--- config.mk ---
export PLATFORM = asap7
export DESIGN_NAME = instr_fetch
export DESIGN_NICKNAME = d
export VERILOG_FILES = /design/src/rtl/instr_fetch.sv
export SDC_FILE = /design/constraint.sdc
export NUM_CORES = 1
export LEC_CHECK = 0
export ABC_AREA = 1
export BUFFER_PORTS_ARGS = -buffer_cell BUFx4_ASAP7_75t_R
export CORE_UTILIZATION = 55
export CORNER = BC
export CTS_BUF_LIST = BUFx16f_ASAP7_75t_R
export DETAILED_ROUTE_END_ITERATION = 10
export GPL_TIMING_DRIVEN = 0
export HOLD_SLACK_MARGIN = 10.0
export PLACE_DENSITY_LB_ADDON = 0.15
export SETUP_SLACK_MARGIN = 15.0
export SLEW_MARGIN = 10
export SYNTH_ARGS = -nofsm -noshare
export SYNTH_HDL_FRONTEND = slang
export SYNTH_SLANG_ARGS = --single-unit
--- constraint.sdc ---
# times in ps, capacitances in fF
create_clock -name clk -period 390 [get_ports clk]
set_input_delay 78 -clock clk [delete_from_list [all_inputs] [get_ports clk]]
set_output_delay 78 -clock clk [all_outputs]
set_load 0.5 [all_outputs]
--- src/rtl/instr_fetch.sv ---
// Instruction fetch unit: issues word reads over a req/ack handshake, owns the PC,
// applies jump/branch redirects and substitutes a NOP when memory fails to answer.
module instr_fetch #(
  parameter logic [31:0] RESET_PC  = 32'h0000_0000,
  parameter int unsigned TIMEOUT   = 16,
  parameter logic [31:0] NOP_INSTR = 32'h0000_0013
) (
  input  logic        clk,
  input  logic        rst,
  input  logic        fetch_stage,
  input  logic        pc_load,
  input  logic [31:0] pc_target,
  output logic        mem_req,
  output logic [31:0] mem_addr,
  input  logic [31:0] mem_rdata,
  input  logic        mem_ack,
  output logic [31:0] instr,
  output logic        instr_valid,
  output logic [31:0] pc,
  output logic [31:0] pc_plus4,
  output logic        fetch_err
);

  localparam logic [1:0] IDLE = 2'd0;
  localparam logic [1:0] REQ  = 2'd1;
  localparam logic [1:0] WAIT = 2'd2;
  localparam logic [1:0] DONE = 2'd3;

  // Counter value seen on the last permitted WAIT cycle.
  localparam logic [7:0] TIMEOUT_LAST = 8'(TIMEOUT - 1);

  logic [1:0]  state;
  logic [31:0] fetch_addr;
  logic [31:0] next_pc;
  logic [31:0] redir_addr;
  logic        redirect_pend;
  logic [7:0]  wait_cnt;
  logic        fetch_start;

  function automatic logic [31:0] word_align(input logic [31:0] addr);
    return {addr[31:2], 2'b00};
  endfunction

  function automatic logic [7:0] sat_inc(input logic [7:0] cnt);
    return (cnt == 8'hFF) ? cnt : cnt + 8'd1;
  endfunction

  assign fetch_start = (state == IDLE) && fetch_stage;

  always_ff @(posedge clk) begin
    if (!rst) begin
      state         <= IDLE;
      fetch_addr    <= RESET_PC;
      next_pc       <= RESET_PC;
      redir_addr    <= RESET_PC;
      redirect_pend <= 1'b0;
      wait_cnt      <= 8'd0;
      instr         <= NOP_INSTR;
      pc            <= RESET_PC;
      fetch_err     <= 1'b0;
    end else begin
      case (state)
        IDLE: begin
          if (fetch_stage) begin
            // A redirect arriving on this very cycle takes precedence over a stored one.
            if (pc_load)            fetch_addr <= word_align(pc_target);
            else if (redirect_pend) fetch_addr <= redir_addr;
            else                    fetch_addr <= next_pc;
            state <= REQ;
          end
        end
        REQ: begin
          wait_cnt <= 8'd0;
          state    <= WAIT;
        end
        WAIT: begin
          if (mem_ack) begin
            instr   <= mem_rdata;
            pc      <= fetch_addr;
            next_pc <= fetch_addr + 32'd4;
            state   <= DONE;
          end else if (wait_cnt >= TIMEOUT_LAST) begin
            instr     <= NOP_INSTR;
            pc        <= fetch_addr;
            next_pc   <= fetch_addr + 32'd4;
            fetch_err <= 1'b1;
            state     <= DONE;
          end else begin
            wait_cnt <= sat_inc(wait_cnt);
          end
        end
        DONE: state <= IDLE;
        default: state <= IDLE;
      endcase

      if (fetch_start) redirect_pend <= 1'b0;
      if (pc_load) begin
        if (pc_target[1:0] != 2'b00) fetch_err <= 1'b1;
        if (!fetch_start) begin
          redir_addr    <= word_align(pc_target);
          redirect_pend <= 1'b1;
        end
      end
    end
  end

  assign mem_req     = (state == REQ) || (state == WAIT);
  assign mem_addr    = fetch_addr;
  assign instr_valid = (state == DONE);
  assign pc_plus4    = pc + 32'd4;

endmodule

After elaboration in Yosys (flattened, before gate mapping):

Cells that the tools add are included.

* register bits: 170
* bits of input ports: 69
* output and inout bits: 131

* bitwise operators: 1
* eq/ne operators: 9
* reduce and logical (&&, ||, !) cells: 11
* $add $sub $neg: 3
* multiplexer cells: 24
* $lt $le $gt $ge: 1

Operator list (number)
* $mux 32: 8
* $add 32x3->32 const B: 2
* $mux 8: 3
* $pmux 8 s2: 1
* $add 8x1->8 const B: 1
* $eq 8x8->1 const B: 1
* $ge 8x4->1 const B: 1
* $mux 1: 8
* $ne 2x2->1 const B: 4
* $pmux 2 s4: 1
* $reduce_and 2->1: 4
* $mux 2: 3
* $reduce_bool 2->1: 3
* $eq 2x2->1 const B: 2
* $reduce_and 4->1: 1
* $ne 3x3->1 const B: 1
* $eq 2x1->1 const B: 1
* $logic_not 2->1: 1
* $logic_and 1x1->1: 1
* $logic_or 1x1->1: 1
* $not 1->1: 1

Logic depth before layout (Yosys ltp):

Gate-level depths: netlist of run 1.

* word-level depth: 6
* mapped depth: 9
* mapped depth without buffers: 8

Worst setup path after synthesis of run 1:

No wires, ideal clock.

* kind: reg-to-output
* start: reg pc[3]
* end: out pc_plus4[28]
* cell stages (with the launch flop): 7
* path buffers: 0
* data arrival time: 169.0 ps
* slack: 143.0 ps
* required time: 312.0 ps
* path through: DFFHQNx1 -> NOR2x1 -> AND3x1 -> AND2x2 -> INVx1 -> NOR2x1 -> XOR2x2

* word-level cells in the longest chain between the ends: 1

RTL lines
* start: declaration: line 19 `output logic [31:0] pc,`
* start signal: assignment: line 79 `pc <= fetch_addr;`
* start signal: assignment: line 84 `pc <= fetch_addr;`
* $add 32x3->32: line 110 `assign pc_plus4 = pc + 32'd4;`
* end: declaration: line 20 `output logic [31:0] pc_plus4,`

No other way between the ends.

Final worst setup path of run 1:

* start: reg pc[2]
* end: out pc_plus4[28]

Same word-level chain as after synthesis.

==> reports/metrics.yaml, run 1 <==
worst_setup_path:
  cp-end-kind: "output port"
  worstPathMaxFanout: 6
  rr_worst_depth: 8
  r2r_start: "state[0]"
  criticalPathCategory: "register to output port"
  critPathArrivalTime_ps: 257
  cp-endpoint: "pc_plus4[28]"
  crit_path_start_kind: "register"
  reg2reg_to: "pc[0]"
  crit_start: "pc[2]"
  reg2reg_slack_ps: 161
  critPathRequiredTime_ps: 312
sta:
  hold_viol: 0
  finalClockSkew_ps: 11.1
  fmax_ghz: 2.99
  drv_slew: 0
  period_share_pct: 85.8
  rsz0062_at_grt: "false"
  holdWs_ps: 35.7
  finalSetupViolCount: 0
  worst-slew-pin-transition_ps: 71.1
  setup_tns_ps: 0
  relSlewSlack_pct: 77.8
  period_minus_slack_ps: 335
floorplanning:
  core_area_um2: 240
  top_level_ports: 200
  die_h_um: 17.7
  dieArea_um2: 312
  die_x_um: 17.7
  placement_rows: 57
  initial_core_util_pct: 56.1
cts:
  cts_buffers: 17
  cts-root-buf: "BUFx16f"
  path_clk_slew_ps: 14
  hold_buffers: 0
  cts-htree-levels: 4
  cts_sinks: 168
  worstSkewPairLatency_ps: 51
  tritoncts: "done"
  cts.path.max_buffers: 2
  postCtsSetupRepairBufs: 0
  cts_resized: 0
routing:
  vias: 10000
  initialDrtViolationCount: 107
  wl_per_cell_um: 2.24
  final_antenna_net_count: 0
  via_per_inst: 7.03
  drc: 0
  first_pass_iters: 4
  wirelength_um: 3190
final_layout:
  postLayoutCellArea_um2: 166
  fin_util_pct: 69.2
  n_antenna_cell: 0
  fin_nets: 1369
  drive_above_1_share_pct: 33.1
  area_growth_pct: 23.4
run_status:
  status: "complete, no violations"
yosys:
  async_reset_ff_share_pct: 0
  synth.net_count: 1151
  synth_ff_type: "DFFHQNx1"
  synthDistinctLibCells: 27
  syn_inst: 1082
  syn_area_um2: 135
  seq_area_frac_synth_pct: 36.4
  synth_seq_cells: 168
  avgSynthCellArea_um2: 0.125
  synth.yosys.warnings: 1
power_and_ir_drop:
  power_density_nw_per_um2: 11100
  p_leak_nw: 106
  power_mw: 1.85
  vdd_drop_max_mv: 7.06
global_route:
  track_usage_pct: 12.4
  grt-ovfl-total: 0
  grt_max_degree: 17
  grt_pass1_wl_um: 4860
  grt_pass1_vias: 9504
run:
  maxCapViolCount: 0
place:
  hpwl_um: 2510
  placed_cell_area_um2: 158
  gp_congestion: 0.575
  io_buffers: 199
hold_path:
  min_path_type: "register to register"
-- final cells by class --
type                    instances  area [um2]
fillers                      1297        73.9
clock buffers                  20        6.42
inverters                     149        6.56
clock inverters                12        1.46
flip-flops and latches        168        49.0
repair buffers                199        20.3
plain buffers                  72        5.64
well taps                     114        3.32
multi-input cells             693        73.6
-- worst min-delay path by stage --
stage,startpoint,end,slack (ps),cells after the start
2_1_floorplan,redir_addr[10],redir_addr[10],34,1
3_3_place_gp,redir_addr[5],redir_addr[5],35,1
3_5_place_dp,redir_addr[9],redir_addr[9],36,1
4_1_cts,redir_addr[2],redir_addr[2],36,1
5_1_grt,redir_addr[6],redir_addr[6],37,1
6_report,redir_addr[9],redir_addr[9],36,1
-- kinds of logic (layout without fill, tap and decap cells) --
logic type,count (synthesis),after routing,synth area share (%)
buf+inv,221,452,9.06
flops,168,168,36.4
compound gates,317,317,26.5
simple gates,334,334,23.1
xor+xnor,42,42,5.00
-- cells in the mapped netlist (28+ instances only) --
master    number  area share (%)
NOR2x1       142             9.2
OA21x2        53             4.0
OAI21x1       59             5.1
AO32x1        28             2.4
AOI21x1       69             6.0
XOR2x2        41             4.9
AOI22x1       29             3.1
AO21x1        52             3.4
NAND2x1      109             7.1
BUFx2         65             3.5
AND3x1        32             2.1
DFFHQNx1     168              36
INVx1        146             4.7
-- layer usage --
layer,up-vias,track usage [%],wire length (um)
M2,5358,29.6,1240
M1,3987,-,-
M5,0,2.52,92
M7,-,0,0
M3,576,24.7,1520
M6,0,0,0
M4,114,3.59,336
-- sequential cells by signal, summed over array words and instances, names as in the netlist --
register	count
redirect_pend	1
state	2
pc	32
next_pc	30
instr	32
mem_addr	32
redir_addr	30
fetch_err	1
wait_cnt	8
-- layout by cell type, fill, tap and decap left out, drive strengths merged --
cell     count
DFFHQN     168
XOR2        41
NOR3         5
AOI22       29
NOR2       146
AOI21       69
AND2        10
INV        159
OA21        53
OAI21       59
AO32        28
OA211       21
AOI211       1
OAI22        1
AO22         4
BUF        291
AO21        52
XNOR2        1
NAND2      109
NAND3       15
OR4         13
AND4         4
AND3        32
CKINVDC      2
-- where the power goes --
group          switching (mW)  total, mW  internal, mW
registers              0.0427      0.751         0.709
clock network           0.311      0.797         0.486
logic                   0.146      0.302         0.156
-- critical path: stages, from the launching register on --
cell and delay, ps:
DFFHQNx1 49, NOR2x1 28, AND3x1 38, AND2x2 25, INVx1 9, NOR2x1 12, XOR2x2 25, BUFx4 16
-- through the flow --
stage	setup WS, ps	std cells
after floorplan	143	1082
after global placement	110	1395
after detailed placement	108	1395
after CTS	57.4	1427
after global routing	45.0	1427
final	55.4	1427
(Power assumes the default switching activity.)
==> run 2: changes to the inputs <==
--- a/config.mk
+++ b/config.mk
@@ -5,7 +5,6 @@
 export SDC_FILE = /design/constraint.sdc
 export NUM_CORES = 1
 export LEC_CHECK = 0
-export ABC_AREA = 1
 export BUFFER_PORTS_ARGS = -buffer_cell BUFx4_ASAP7_75t_R
 export CORE_UTILIZATION = 55
 export CORNER = BC
==> run 2 against run 1 <==
Worst hold slack better by 1.7 ps. Non-clock buffer count is 10 higher. Synthesized area is 9.6% lower. Critical endpoint is now pc_plus4[31]. Largest cell class unchanged.
==> reports/metrics.yaml, run 2 <==
sta:
  holdWs_ps: 37.4
  relSlewSlack_pct: 77.8
  period_minus_slack_ps: 359
  drv_slew: 0
  worst-slew-pin-transition_ps: 71.0
  period_share_pct: 92.0
  finalClockSkew_ps: 4.92
  setup_tns_ps: 0
  fmax_ghz: 2.79
  finalSetupViolCount: 0
  rsz0062_at_grt: "false"
  hold_viol: 0
hold_path:
  min_path_type: "register to register"
worst_setup_path:
  rr_worst_depth: 7
  path_cells: "OR5x1 > OR3x1 > OR3x1 > OR4x1 > XNOR2x1 > BUFx4"
  r2r_start: "wait_cnt[1]"
  worstPathMaxFanout: 6
  crit_path_start_kind: "register"
  cp-end-kind: "output port"
  crit_top_cell: "OR3x1"
  reg2reg_slack_ps: 158
  cp_slowest_cell: "OR5x1"
  critPathArrivalTime_ps: 281
  criticalPathCategory: "register to output port"
  cp-endpoint: "pc_plus4[31]"
  reg2reg_to: "instr[1]"
  crit_start: "pc[2]"
  critPathRequiredTime_ps: 312
  max_stage_delay_ps: 47
power_and_ir_drop:
  vdd_drop_max_mv: 5.78
  p_int_mw: 1.37
  power_switching_uw: 471
  p_leak_nw: 106
  power_frac_seq_pct: 40.0
  switching_share_pct: 25.5
  power_density_nw_per_um2: 12100
  clkPwrFrac_pct: 42.4
  p_comb_share_pct: 17.5
cts:
  cts-htree-levels: 4
  cts-root-buf: "BUFx16f"
  worstSkewPairLatency_ps: 47
  cts_buffers: 17
  cts_sinks: 168
  cts_resized: 0
  postCtsSetupRepairBufs: 0
  cts.path.max_buffers: 2
  tritoncts: "done"
  hold_buffers: 0
  path_clk_slew_ps: 10
final_layout:
  n_antenna_cell: 0
  most-common-layout-cells: "198 x BUFx4, 168 x DFFHQNx1, 145 x INVx1"
  area_growth_pct: 25.4
  final_common_cell: "BUFx4"
  fin_nets: 1265
  fillers: 1138
  drive_above_1_share_pct: 47.8
place:
  hpwl_um: 2360
  io_buffers: 198
  gp_congestion: 0.595
floorplanning:
  core_area_um2: 217
  placement_rows: 54
  initial_core_util_pct: 56.3
  die_h_um: 16.9
  dieArea_um2: 285
  die_x_um: 16.9
  top_level_ports: 200
yosys:
  synth_ff_type: "DFFHQNx1"
  syn_area_um2: 122
  yosysTopAreaCell: "DFFHQNx1"
  synth.yosys.warnings: 1
  syn_inst: 979
  avgSynthCellArea_um2: 0.125
  seq_area_frac_synth_pct: 40.2
  netlist.area_leader.share_pct: 40.2
  async_reset_ff_share_pct: 0
  synthDistinctLibCells: 33
  synth.most_common_cell: "DFFHQNx1"
  synth_seq_cells: 168
  ys_top_cells_by_count: "168 x DFFHQNx1, 144 x INVx1, 130 x OA211x2"
  synth.net_count: 1048
  ys_top_cells_by_area: "DFFHQNx1 40%, OA211x2 12%, OR3x1 7.1%, AND2x2 5.3%, INVx1 5.2%"
routing:
  wl_m2_um: 1100
  first_pass_iters: 4
  via_per_inst: 7.40
  wl_per_cell_um: 2.26
  initialDrtViolationCount: 227
  route.m4.wl_um: 427
  vias: 9748
  drc: 0
  wirelength_um: 2970
  wl_m3_um: 1340
  final_antenna_net_count: 0
run_status:
  status: "complete, no violations"
global_route:
  track_usage_pct: 12.5
  grt_pass1_vias: 8617
  grt_pass1_wl_um: 4500
  grt-ovfl-total: 0
  grt_max_degree: 17
run:
  maxCapViolCount: 0
[run 2: cell count changes after synthesis, moves of 29 or more]
cell | before | now
NAND2x1 | 109 | 61
OR3x1 | 0 | 99
OA211x2 | 21 | 130
NOR2x1 | 142 | 21
OAI21x1 | 59 | 15
XOR2x2 | 41 | 2
OA21x2 | 53 | 13
AOI22x1 | 29 | 0
AOI21x1 | 69 | 4
AND2x2 | 10 | 74
[run 2: layer usage]
| metal | share of wire, % | track usage [%] |
|---|---|---|
| M7 | 0 | 0 |
| M3 | 45 | 23.6 |
| M6 | 0 | 0 |
| M5 | 3.4 | 3.33 |
| M4 | 14 | 3.89 |
| M2 | 37 | 30.3 |
[run 2: cell type report]
| class | instances | area, um2 | area share, % |
|---|---|---|---|
| buffer | 83 | 6.27 | 4.10 |
| clock buffer | 20 | 6.42 | 4.20 |
| clock inverter | 12 | 1.21 | 0.792 |
| inverter | 144 | 6.30 | 4.12 |
| multi-input combinational | 584 | 60.3 | 39.5 |
| sequential | 168 | 49.0 | 32.0 |
| tap | 108 | 3.15 | 2.06 |
| timing repair buffer | 198 | 20.2 | 13.2 |
[run 2: worst min-delay path by stage]
stage	slack (ps)	cells after the start	to	startpoint
floorplan	35	1	wait_cnt[7]	wait_cnt[7]
global placement	36	1	wait_cnt[4]	wait_cnt[4]
detailed placement	37	1	wait_cnt[7]	wait_cnt[7]
CTS	37	1	wait_cnt[7]	wait_cnt[7]
global route	39	1	wait_cnt[7]	wait_cnt[7]
finish	37	1	wait_cnt[7]	wait_cnt[7]
[run 2: logic make-up after synthesis]
family / Yosys count / share of synthesized area, %
xor+xnor: 30 / 3.97
simple gates: 318 / 23.4
flops: 168 / 40.2
buf+inv: 227 / 10.3
compound gates: 236 / 22.1
[run 2: power by group through the flow]
stage	Combinational, mW	Clock (mW)	Sequential (mW)
floorplan	0.213	0	0.754
global route	0.338	0.805	0.741
detailed placement	0.323	0	0.757
finish	0.323	0.784	0.739
CTS	0.324	0.785	0.740
global placement	0.321	0	0.756
[run 2: per-stage QoR]
stage                     utilization, %  area (um2)  setup slack, ps  instances  total power [mW]
after global placement              67.1         145             83.0       1285              1.08
after CTS                           70.6         153             29.7       1317              1.85
final                               70.6         153             31.4       1317              1.85
after global routing                70.6         153             25.5       1317              1.88
after floorplan                        -         122              117        979             0.967
after detailed placement            67.1         145             82.1       1285              1.08
[run 2: worst max-delay path, delay by kind of cell, from the launching register on]
family | cells | cell delay (ps)
simple gates | 4 | 148
flops | 1 | 47
buf+inv | 1 | 18
xor+xnor | 1 | 16
